### config.mk
export PLATFORM = ihp-sg13g2
export DESIGN_NAME = if_prefetch_queue
export DESIGN_NICKNAME = d
export VERILOG_FILES = /design/src/rtl/fetch_pkg.sv /design/src/rtl/if_prefetch_queue.sv
export SDC_FILE = /design/constraint.sdc
export NUM_CORES = 1
export LEC_CHECK = 0
export BUFFER_PORTS_ARGS = -buffer_cell sg13g2_buf_2
export CAP_MARGIN = 15
export CORE_ASPECT_RATIO = 0.8
export CORE_MARGIN = 24
export CORE_UTILIZATION = 40
export DETAILED_ROUTE_END_ITERATION = 8
export GPL_ROUTABILITY_DRIVEN = 0
export GPL_TIMING_DRIVEN = 1
export PLACE_DENSITY_LB_ADDON = 0.1
export SKIP_LAST_GASP = 1
export SYNTH_ARGS = -nofsm -noshare
export SYNTH_HDL_FRONTEND = slang
export SYNTH_SLANG_ARGS = --single-unit
### constraint.sdc
create_clock -name clk -period 1.2 [get_ports clk]
set_input_delay 0.06 -clock clk [delete_from_list [all_inputs] [get_ports clk]]
set_output_delay 0.06 -clock clk [all_outputs]
set_load 0.02 [all_outputs]
### src/rtl/fetch_pkg.sv
// Shared types for the instruction-fetch front end: FSM state encoding and
// the bytes-per-instruction helper used to step and align the fetch PC.
package fetch_pkg;

    typedef enum logic {
        BOOT = 1'b0,
        RUN  = 1'b1
    } fetch_state_e;

    function automatic int instr_bytes(input int data_width);
        return data_width / 8;
    endfunction

endpackage

### src/rtl/if_prefetch_queue.sv
// Prefetching IF stage: pipelined IMEM requests into a DEPTH-entry circular
// queue, valid/ready handoff to ID, redirect flush with stale-response discard.
module if_prefetch_queue
    import fetch_pkg::*;
#(
    parameter int DATA_WIDTH = 32,
    parameter int ADDR_WIDTH = 32,
    parameter int DEPTH      = 4
) (
    input  logic                  clk,
    input  logic                  rst_n,
    input  logic [ADDR_WIDTH-1:0] boot_add,
    input  logic                  redirect_i,
    input  logic [ADDR_WIDTH-1:0] redirect_pc_i,
    output logic                  imem_req_o,
    output logic [ADDR_WIDTH-1:0] imem_add_o,
    input  logic                  imem_gnt_i,
    input  logic                  imem_rvalid_i,
    input  logic [DATA_WIDTH-1:0] imem_rdata_i,
    output logic                  if_valid_o,
    output logic [DATA_WIDTH-1:0] if_instr_o,
    output logic [ADDR_WIDTH-1:0] if_pc_o,
    input  logic                  id_ready_i
);

    localparam int INSTR_BYTES = instr_bytes(DATA_WIDTH);
    localparam int IW          = $clog2(DEPTH);
    localparam int PW          = IW + 1;
    localparam logic [ADDR_WIDTH-1:0] ALIGN_MASK = ~ADDR_WIDTH'(INSTR_BYTES - 1);

    typedef struct packed {
        logic [ADDR_WIDTH-1:0] pc;
        logic [DATA_WIDTH-1:0] instr;
        logic                  filled;
    } entry_t;

    generate
        if (DEPTH < 2 || (DEPTH & (DEPTH - 1)) != 0) begin : g_bad_depth
            $error("if_prefetch_queue: DEPTH must be a power of two >= 2");
        end
    endgenerate

    fetch_state_e          state_q, state_d;
    logic [ADDR_WIDTH-1:0] pc_q, pc_d;
    logic [PW-1:0]         alloc_q, alloc_d;
    logic [PW-1:0]         fill_q, fill_d;
    logic [PW-1:0]         rd_q, rd_d;
    logic [PW-1:0]         discard_q, discard_d;
    entry_t                entries_q [DEPTH];
    entry_t                entries_d [DEPTH];

    logic [PW-1:0] occupancy;
    logic [PW:0]   committed;
    logic          issue;
    logic          pop;
    entry_t        head;

    // Queue slots plus responses still owed to flushed requests bound the
    // number of IMEM transactions in flight.
    assign occupancy  = alloc_q - rd_q;
    assign committed  = {1'b0, occupancy} + {1'b0, discard_q};
    assign imem_req_o = (state_q == RUN) && !redirect_i && (committed < (PW+1)'(DEPTH));
    assign imem_add_o = pc_q & ALIGN_MASK;
    assign issue      = imem_req_o && imem_gnt_i;

    assign head       = entries_q[rd_q[IW-1:0]];
    assign if_valid_o = (occupancy != '0) && head.filled;
    assign if_instr_o = head.instr;
    assign if_pc_o    = head.pc;
    assign pop        = if_valid_o && id_ready_i;

    always_comb begin
        state_d   = state_q;
        pc_d      = pc_q;
        alloc_d   = alloc_q;
        fill_d    = fill_q;
        rd_d      = rd_q;
        discard_d = discard_q;
        entries_d = entries_q;

        if (state_q == BOOT) begin
            state_d = RUN;
            pc_d    = (redirect_i ? redirect_pc_i : boot_add) & ALIGN_MASK;
        end else if (redirect_i) begin
            // Every request not yet answered becomes stale; a response landing
            // this cycle is consumed here, so it leaves the count.
            alloc_d   = '0;
            fill_d    = '0;
            rd_d      = '0;
            pc_d      = redirect_pc_i & ALIGN_MASK;
            discard_d = discard_q + (alloc_q - fill_q) - PW'(imem_rvalid_i);
            for (int i = 0; i < DEPTH; i++) begin
                entries_d[i].filled = 1'b0;
            end
        end else begin
            if (imem_rvalid_i) begin
                if (discard_q != '0) begin
                    discard_d = discard_q - PW'(1);
                end else begin
                    entries_d[fill_q[IW-1:0]].instr  = imem_rdata_i;
                    entries_d[fill_q[IW-1:0]].filled = 1'b1;
                    fill_d = fill_q + PW'(1);
                end
            end
            if (pop) begin
                rd_d = rd_q + PW'(1);
            end
            // alloc slot never aliases fill slot here: that needs a full queue,
            // which already blocks issue.
            if (issue) begin
                entries_d[alloc_q[IW-1:0]].pc     = pc_q & ALIGN_MASK;
                entries_d[alloc_q[IW-1:0]].filled = 1'b0;
                alloc_d = alloc_q + PW'(1);
                pc_d    = pc_q + ADDR_WIDTH'(INSTR_BYTES);
            end
        end
    end

    always_ff @(posedge clk or negedge rst_n) begin
        if (!rst_n) begin
            state_q   <= BOOT;
            pc_q      <= '0;
            alloc_q   <= '0;
            fill_q    <= '0;
            rd_q      <= '0;
            discard_q <= '0;
            for (int i = 0; i < DEPTH; i++) begin
                entries_q[i] <= '0;
            end
        end else begin
            state_q   <= state_d;
            pc_q      <= pc_d;
            alloc_q   <= alloc_d;
            fill_q    <= fill_d;
            rd_q      <= rd_d;
            discard_q <= discard_d;
            entries_q <= entries_d;
        end
    end

endmodule

-- Word level (Yosys, flattened, before mapping)
Index checks and enable logic that the tools add are counted.
- $add $sub $neg: 10
- magnitude comparators: 6
- eq/ne operators: 2
- muxes and demuxes: 38
- bitwise gates (word level): 4
- reduce and logical (&&, ||, !) cells: 19
- operator list (cell ; count):
    260-bit 2-to-1 mux ; 5
    260-bit bitwise mux ; 4
    65-bit demux with 2-bit select ; 4
    65-bit 2-to-1 mux ; 3
    65-bit binary-select mux with 2-bit select ; 1
    32-bit 2-to-1 mux ; 4
    33-bit 2-to-1 mux ; 1
    32-bit by 3-bit adder with 32-bit output (second input constant) ; 1
    3-bit 2-to-1 mux ; 10
    3-bit by 1-bit adder with 3-bit output (second input constant) ; 3
    3-bit greater-or-equal comparator (second input constant) ; 3
    2-bit NOT with 3-bit output ; 3
    2-bit nonzero test ; 4
    1-bit logical AND ; 7
    3-bit by 1-bit < comparator with 1-bit output (second input constant) ; 2
    1-bit 2-to-1 mux ; 6
    2-bit AND reduction ; 3
    3-bit AND reduction ; 2
    3-bit nonzero test ; 2
    3-bit subtractor ; 2
    3-bit by 3-bit adder with 4-bit output ; 1
    4-bit by 3-bit < comparator with 1-bit output (second input constant) ; 1
    3-bit adder ; 1
    3-bit by 2-bit != test with 1-bit output (second input constant) ; 1
    other kinds (5) ; 5
- register bits after elaboration: 305
- input port bits: 102
- output and inout bits: 98
- logic and storage cells: 97

-- Depth between registers and ports, before layout
Gate-level depths: netlist of run 1.
- word-level depth: 15
- depth in mapped cells: 10
- gate-level depth less buffers: 6

-- Least setup slack after synthesis of run 1
No wires, ideal clock.
- kind: reg-to-reg
- start: register pc_q[2]
- end: register pc_q[29]
- library setup time: 0.122 ns
- data arrival time: 1.273 ns
- required time: 1.078 ns
- slack: -0.195 ns
- cell stages (with the launch flop): 11
- path buffers: 4
- period minus slack after synthesis: 1.395 ns
- path through: dfrbpq_1 > buf_8 > and4_1 > buf_2 > and2_1 > buf_4 > nand4_1 > buf_2 > nor3_2 > and4_1 > nor3_1
- longest elaborated chain between the ends: 4
- ends and longest elaborated chain (item ; line ; text):
    start, declared ; if_prefetch_queue.sv:44 ; logic [ADDR_WIDTH-1:0] pc_q, pc_d;
    start signal, assigned ; if_prefetch_queue.sv:132 ; pc_q <= pc_d;
    32-bit by 3-bit adder with 32-bit output ; if_prefetch_queue.sv:114 ; pc_d = pc_q + ADDR_WIDTH'(INSTR_BYTES);
    32-bit 2-to-1 mux ; if_prefetch_queue.sv:110 ; if (issue) begin
    32-bit 2-to-1 mux ; if_prefetch_queue.sv:84 ; end else if (redirect_i) begin
    32-bit 2-to-1 mux ; if_prefetch_queue.sv:81 ; if (state_q == BOOT) begin
Every way passes these cells. The select of a mux whose other input is x is not followed.
A chain may end at the register's enable or synchronous reset.

-- Worst setup path in the final report of run 1
- start: register rd_q[1]
- end: register entries_q[120] (netlist name)
- longest elaborated chain between the ends: 6
- ends and longest elaborated chain (item ; line ; text):
    start, declared ; if_prefetch_queue.sv:47 ; logic [PW-1:0] rd_q, rd_d;
    start signal, assigned ; if_prefetch_queue.sv:135 ; rd_q <= rd_d;
    3-bit subtractor ; if_prefetch_queue.sv:60 ; assign occupancy = alloc_q - rd_q;
    3-bit by 3-bit adder with 4-bit output ; if_prefetch_queue.sv:61 ; assign committed = {1'b0, occupancy} + {1'b0, discard_q};
    4-bit by 3-bit < comparator with 1-bit output ; if_prefetch_queue.sv:62 ; assign imem_req_o = (state_q == RUN) && !redirect_i && (committed < (PW+1)'(DEPTH));
    1-bit logical AND ; if_prefetch_queue.sv:62 ;
    1-bit logical AND ; if_prefetch_queue.sv:64 ; assign issue = imem_req_o && imem_gnt_i;
    260-bit 2-to-1 mux ; if_prefetch_queue.sv:110 ;
    end signal, assigned ; if_prefetch_queue.sv:137 ; entries_q <= entries_d;
    end, declared ; if_prefetch_queue.sv:49 ; entry_t entries_q [DEPTH];
Every way passes these cells.

==> results, run 1 <==
- After synthesis, the share of cell area in mux cells is 20.7%.
- The die area is 92700 um2.
- After clock tree synthesis, the clock-pin slew on the worst setup and hold paths is 20 ps.
- The starting density of the core is 41.2%.
- The tree is rooted in a buf_16.
- The die is 277 um tall.
- By area, the combinational part of the netlist is dominated by multiplexers.
- Summing the areas of all xor and xnor instances in the mapped netlist gives 0.774% of the synthesized area.
- The initial antenna violation count is 0.
- CTS saw 295 sinks.
- Leaving out fill and tap cells, the most frequent cells in the layout are dfrbpq_1 (288), buf_2 (223), buf_1 (189).
- For this run, the number of Yosys warnings is 1.
- The average instance in the mapped netlist occupies 21.7 um2.
- The number of max-fanout violations in the final report came to 0.
- In this run the static leakage power is 2080 nW.
- The cell area after placement is 30500 um2.
- The worst clock skew is 8.22 ps.
- For this run the aggregate overflow at the end of global routing stands at 0.
- The kind of start point of the critical path is a flop.
- The number of global-route vias before repair is 12329.
- The actual transition at the worst max-transition pin is 255 ps.
- For the worst setup path, the data required time is 1350 ps.
- VDD sags by at most 28.1 mV.
- The total power of the final layout is 0.0328 W.
- Max-cap violations in this run came to 0.
- For this design the ratio of total power to cell area is 915 nW/um2.
- The largest fanout on the critical path is 8.
- The clock tree synthesis step divided the H-tree into 3 levels.
- In this run the worst hold path is classified as input pin to flop.
- Counting I/O delays and the setup requirement, the final critical path takes 1490 ps.
- Summing every instance area after synthesis gives 26300 um2.
- The compound-cell area share of the yosys netlist is 8.45%.
- In this run, synthesis produced a sequential element count of 295.
- The final layout contains routed wiring with a total length of 61500 um.
- Input and output buffers added on the ports amount to 191.
- The flow ran to the end, but the final reports show violations.
- The number of failing hold endpoints at the final stage is 0.
- The synthesized netlist contains 37 unique library cells.
- The hold-critical path depth is 4.
- Measured against its own limit, the worst slew margin works out to 89.8%.
- STA classifies the critical path endpoint as a flop.
- Clock latency on the worst-skew pair, taken at its later pin, is 270 ps.
- After floorplanning, the core was divided into 59 placement rows.
- The pin count of the biggest net entering global routing is 9.
- Setup repair after global routing could not meet its margin everywhere.
- For this run, the register share of the synthesized area comes to 55.0%.
- In this run the critical register-to-register path is launched from rd_q[1]$_DFFE_PN0P_.
- The area of the core is 63800 um2.
- The minimum setup slack in the final design is -295 ps.
- Setup violations remaining at the end of the flow were counted as 205.
- The synthesized netlist devotes 9.99% of its cell area to simple gates.
- The die is 335 um wide.
- The detail-routed net length per standard cell is 35.2 um.
- In this run the most critical hold path is launched from id_ready_i.
- The number of well taps is 0.
- The number of buffers created by CTS is 46.
- The signed area change from the synthesized netlist to the final layout is 36.5%.
- The worst-case clock buffer depth is 3.
- The depth of the worst register-to-register path is 10.
- The final reports fail on setup timing.
- The most critical setup path has its startpoint at rd_q[1]$_DFFE_PN0P_.
- For this block, the initial DRC count from the detailed router was 470.
- For this run, the top clock speed supported by timing is 669 MHz.
- For this block, the via count after detailed routing is 11059.
- The final-report max-slew violation count is 0.
- The filler cells instantiated in the layout total 3233.
- The number of diodes is 0.
- The I/O pin count is 200.
- The type of the worst setup path is flop to flop.
- The cell count after synthesis came out at 1213.
- Before antenna repair, the detailed router went through 4 iterations.
- The total number of nets in the final design is 1848.
- In this run the remaining antenna-violating nets after routing total 0.
- The arrival time of the worst setup path is 1640 ps.
- The remaining routing DRC violations is 0.
- After routing the design area is 35900 um2.
- TritonCTS built the clock tree.
- For this run, the total global-route usage over all layers was measured as 8.45%.
- The first-pass GRT wire length is 90700 um.
- The HPWL after detailed placement is 47300 um.
- Leaving out fill and tap cells, the most frequent cell in the layout is dfrbpq_1.
- The fraction of final layout cells sized beyond drive strength 1 is 28.8%.
- The ratio of final minimum period to clock period is 125%.
- The via count normalized by instance count is 6.33.
-- layout make-up --
cell class                      instances  area [um2]  area share, %
Multi-Input combinational cell        773       10800           30.0
Clock buffer                           49        2220           6.20
Inverter                               31         171          0.475
Sequential cell                       295       14500           40.3
Tie cell                                5        36.3          0.101
Timing Repair Buffer                  594        8220           22.9
Clock inverter                          1        5.44         0.0152
-- cell families (layout without fill, tap and decap cells) --
logic type      Yosys count  after routing
mux                     231            231
other cells               2              5
flops                   295            295
buf+inv                 143            675
xor+xnor                 14             14
simple gates            298            298
compound gates          230            230
-- flip-flops by register name (all words and copies together), names as in the netlist --
signal,flops
rd_q,3
entries_q,252
state_q,1
pc_q,30
alloc_q,3
fill_q,3
discard_q,3
-- per-stage QoR --
step	setup TNS (ps)	setup WS, ps	util (%)	cells	hold slack (ps)
2_1_floorplan	-5780	-115	-	1216	157
3_3_place_gp	-34840	-238	47.9	1619	271
3_5_place_dp	-39170	-303	47.9	1619	276
4_1_cts	-27770	-269	53.8	1719	3.03
5_1_grt	-58330	-383	56.2	1748	19.5
6_report	-34060	-295	56.2	1748	35.8
-- where the power goes --
part,total [W],internal (W),switching (W)
Sequential,0.0174,0.0165,0.000875
Combinational,0.00654,0.00360,0.00293
Clock,0.00895,0.00594,0.00301
Total,0.0328,0.0260,0.00682
-- synth_stat cells (all sizes together) --
library cell / count / area share, %
dfrbpq: 295 / 55
mux2: 169 / 12
o21ai: 158 / 5.5
nand2: 120 / 3.3
buf: 112 / 4.4
mux4: 62 / 9.0
a22oi: 46 / 1.9
nor2: 32 / 0.91
inv: 31 / 0.65
nand3: 27 / 0.93
nor3: 27 / 1.0
nand4: 18 / 0.75
a21oi: 15 / 0.54
and2: 14 / 0.48
nor2b: 12 / 0.41
nand2b: 11 / 0.40
nor4: 10 / 0.46
xnor2: 10 / 0.55
a21o: 8 / 0.39
and3: 7 / 0.34
and4: 7 / 0.39
nand3b: 7 / 0.34
or2: 4 / 0.14
xor2: 4 / 0.22
a221oi: 3 / 0.17
or4: 2 / 0.11
tiehi: 1 / 0.028
tielo: 1 / 0.028
-- routing by layer --
| metal | track usage [%] | vias up | routed length (um) |
|---|---|---|---|
| Metal1 | - | 5759 | - |
| Metal2 | 17.9 | 5229 | 29500 |
| Metal3 | 16.0 | 71 | 31700 |
| Metal4 | 0.0597 | 0 | 376 |
| Metal5 | 0 | - | 0 |
-- worst max-delay path, cell delays in order, from the launching register on --
cell and delay (ps):
dfrbpq_2 210, xor2_1 140, a21o_1 140, and2_2 100, buf_2 80, buf_8 70
nand4_1 160, buf_2 160, buf_16 100, buf_16 80, mux2_1 120
-- worst paths after layout --
| path | slack (ps) | end |
|---|---|---|
| worst max-delay path | -290 | entries_q[120]$_DFFE_PN0P_ |
| worst min-delay path | 40 | rd_q[0]$_DFFE_PN0P_ |
| min in group asynchronous | 210 | entries_q[85]$_DFFE_PN0P_ |
| worst max register to register | -290 | entries_q[120]$_DFFE_PN0P_ |
| worst min register to register | 280 | entries_q[167]$_DFFE_PN0P_ |
| max in group asynchronous | 610 | rd_q[0]$_DFFE_PN0P_ |
-- timing repair --
action	CTS	global route
gates resized for setup	106	116
hold endpoints to repair	124	0
pin swaps	24	35
setup endpoints to repair	342	351
hold buffers	32	0
setup buffers	19	33
Power figures use the tool's default switching activity.
==> inputs of run 2 (changes only) <==
Settings changed: CORE_MARGIN 24 to 20, GPL_ROUTABILITY_DRIVEN 0 to 1.
==> results, run 2 (synthesized netlist as in run 1, its figures left out) <==
- The combinational group share of total power is 20.5% (+0.6 points).
- The number of global-route vias before repair is 12386 (+0.46%).
- The switching portion of total power is 20.8% (+0.023 points).
- The cell area power density is 895 nW/um2 (-2.2%).
- In this run the critical register-to-register path is launched from rd_q[1]$_DFFE_PN0P_.
- The register-to-register setup slack came to -230 ps (+60 ps).
- The number of core rows is 59 (unchanged).
- The type of the worst setup path is flop to flop.
- The detail-routed net length per standard cell is 34.7 um (-1.4%).
- The number of flip-flops in the largest register came to 252 (unchanged).
- The total number of H-tree levels was 3 (unchanged).
- In this design, the critical path's most frequently occurring cell is buf_8.
- The worst clock skew is 4.07 ps (-4.15 ps).
- The total number of nets in the final design is 1883 (+1.9%).
- The depth of the worst register-to-register path is 9 (-1).
- The initial antenna violation count is 0 (unchanged).
- The I/O pin count was 200 (unchanged).
- The final core utilization is 58.0% (+1.8 points).
- The run finished, with violations left.
- The clock latency of the later-clocked register in the worst-skew pair is 270 ps (about the same).
- The detailed-route wire length is 61800 um (+0.55%).
- The buffer cell driving the clock tree root is buf_16.
- The worst-case vdd ir drop came to 50.1 mV (+78%).
- The worst slew slack as a fraction of its limit came to 88.3% (-1.5 points).
- The count of max-cap constraint violations was 0 (unchanged).
- The clock transition time at the flip-flop clock pins of the worst setup and hold paths is 30 ps (about the same).
- The horizontal extent of the die is 327 um (-2.4%).
- entries_q holds more flip-flops than any other register.
- The number of fill cells is 3176 (-1.8%).
- The signed area change from the synthesized netlist to the final layout is 40.8%.
- The checks that failed: setup timing.
- The leakage power figure is 2040 nW (-2.1%).
- The HPWL after detailed placement is 46800 um (-0.95%).
- The remaining routing DRC violations came to 0 (unchanged).
- Tracing the worst setup path back leads to its startpoint at rd_q[1]$_DFFE_PN0P_.
- Leaving out fill and tap cells, the most frequent cell in the layout is dfrbpq_1.
- The count of vias placed by the detailed router is 11311 (+2.3%).
- The arrival time of the worst setup path is 1580 ps (-60 ps).
- The largest fanout on the critical path was 6 (-2).
- The number of gates on the worst path with buffers counted was 9 (-1).
- The switching power is 0.00688 W (+0.99%).
- The post-route setup TNS is -27330 ps (+6720 ps).
- The total setup violations reported at the end of the flow is 211 (+2.9%).
- The kind of start point of the critical path is a flop.
- The minimum setup slack in the final design is -233 ps (+61.5 ps).
- The sequential fraction of design power is 52.4% (-0.4 points).
- The number of I/O port buffers is 191 (unchanged).
- The number of well taps is 0 (unchanged).
- The highest attainable clock frequency is 698 MHz (+4.3%).
- The die area is 87900 um2 (-5.2%).
- The starting density of the core is 41.2% (unchanged).
- Setup repair after global routing could not meet its margin everywhere.
- The number of antenna-violating nets in the routed design is 0 (unchanged).
- The worst-case clock buffer depth is 3 (unchanged).
- In the layout the commonest cells are dfrbpq_1 (286), buf_2 (219), buf_1 (207).
- The dominant delay contributor by cell family on the critical path is buffers and inverters.
- The fraction of final layout cells sized beyond drive strength 1 is 30.2% (+1.4 points).
- Traced cell by cell, the critical path runs through xor2_1, a21o_1, and2_2, buf_2, nand4_1, buf_8, buf_8, buf_16, mux2_1.
- The CTS tree is done.
- The largest incremental delay on the critical path came to 220 ps (about the same).
- The worst setup path endpoint is entries_q[129]$_DFFE_PN0P_.
- The number of max-fanout violations in the final report is 0 (unchanged).
- In the final layout, the registers with the most flip-flops are entries_q: 252 flops, pc_q: 30 flops.
- STA classifies the critical path endpoint as a flop.
- The class of the tightest hold or removal check is input pin to flop.
- The buffers plus inverters on the worst setup path is 4 (-1).
- The via count normalized by instance count is 6.34 (+0.27%).
- The final-report max-slew violation count is 0 (unchanged).
- The area of the core is 63800 um2 (unchanged).
- The power share of the clock group is 27.1% (-0.2 points).
- The minimum period implied by the final worst setup slack came to 1430 ps (-61.5 ps).
- The number of buffers created by CTS is 46 (unchanged).
- The ratio of final minimum period to clock period is 119% (-5.1 points).
- The number of failing hold endpoints at the final stage is 0 (unchanged).
- The worst path required time is 1350 ps (about the same).
- The die extent in y is 269 um (-2.9%).
- The first-pass GRT wire length came to 91700 um (+1.1%).
- The pin count of the biggest net entering global routing is 9 (unchanged).
- The number of diodes came to 0 (unchanged).
- The slowest cell on the critical path is dfrbpq_2.
- The actual transition at the worst max-transition pin was 292 ps (+37.3 ps).
- The iteration count of the initial detailed-routing pass came to 4 (unchanged).
- The internal portion of total power is 0.0262 W (+0.86%).
- The number of DRC markers after the initial detailed-route iteration is 510 (+8.5%).
- The global router's overall resource usage is 8.98% (+0.53 points).
- The capture instance of the worst register-to-register path is entries_q[129]$_DFFE_PN0P_.
- The sum of overflow across all layers after global routing is 0 (unchanged).
- The clock sink count is 295 (unchanged).
- The congestion estimate from routability-driven global placement came to 0.540.
## run 2: changes by cell type in the layout (fill, tap and decap cells not counted), sizes merged
cell | previous run | this run
buf | 611 | 644
dlygate4sd3 | 32 | 34
## run 2: worst min path at each step
stage	endpoint	startpoint	cells past startpoint	slack, ps
after floorplan	alloc_q[0]$_DFFE_PN0P_	rst_n	0	160
final	rd_q[0]$_DFFE_PN0P_	id_ready_i	4	40
after global placement	entries_q[118]$_DFFE_PN0P_	entries_q[118]$_DFFE_PN0P_	2	270
after detailed placement	entries_q[45]$_DFFE_PN0P_	entries_q[45]$_DFFE_PN0P_	2	280
after global routing	rd_q[0]$_DFFE_PN0P_	id_ready_i	4	7
after CTS	rd_q[0]$_DFFE_PN0P_	id_ready_i	4	20
## run 2: routing by layer
| layer | global-route usage (%) | wire (um) |
|---|---|---|
| Metal2 | 19.8 | 30300 |
| Metal4 | 0 | 793 |
| Metal3 | 16.4 | 30700 |
| Metal5 | 0 | 0 |
## run 2: tightest hold or removal path: cells and delay by family
family | cells | cell delay, ps
simple gates | 2 | 70
buf+inv | 1 | 60
compound gates | 1 | 70
## run 2: timing repair
item / in CTS / in global routing
endpoints found under the setup margin: 351 / 338
resized for setup: 236 / 89
hold endpoints to repair: 123 / 0
hold buffers: 34 / 0
setup buffers: 50 / 36
pin swaps: 52 / 40
## run 2: final cells by class
cell class / count / area (um2) / area share, %
flip-flops and latches: 295 / 14500 / 39.1
multi-input cells: 773 / 10800 / 29.3
repair buffers: 629 / 9270 / 25.1
clock buffers: 49 / 2220 / 6.01
inverters: 31 / 171 / 0.461
tie cells: 5 / 36.3 / 0.0981
clock inverters: 1 / 5.44 / 0.0147
## run 2: stage by stage
stage	power, W	area, um2	hold slack [ps]	std cells	setup slack, ps
6_report	0.0331	37000	40.1	1783	-233
5_1_grt	0.0343	37000	6.52	1783	-313
4_1_cts	0.0329	35900	16.6	1756	-263
3_5_place_dp	0.0233	30600	276	1635	-261
3_3_place_gp	0.0232	30600	272	1635	-255
2_1_floorplan	0.0208	26900	157	1216	-115
## run 2: power groups by stage
| stage | clock [W] | sequential, W | combinational [W] |
|---|---|---|---|
| after floorplan | 0 | 0.0172 | 0.00366 |
| after global placement | 0 | 0.0174 | 0.00578 |
| after detailed placement | 0 | 0.0174 | 0.00585 |
| after CTS | 0.00903 | 0.0174 | 0.00653 |
| after global routing | 0.00941 | 0.0175 | 0.00733 |
| final | 0.00896 | 0.0174 | 0.00681 |
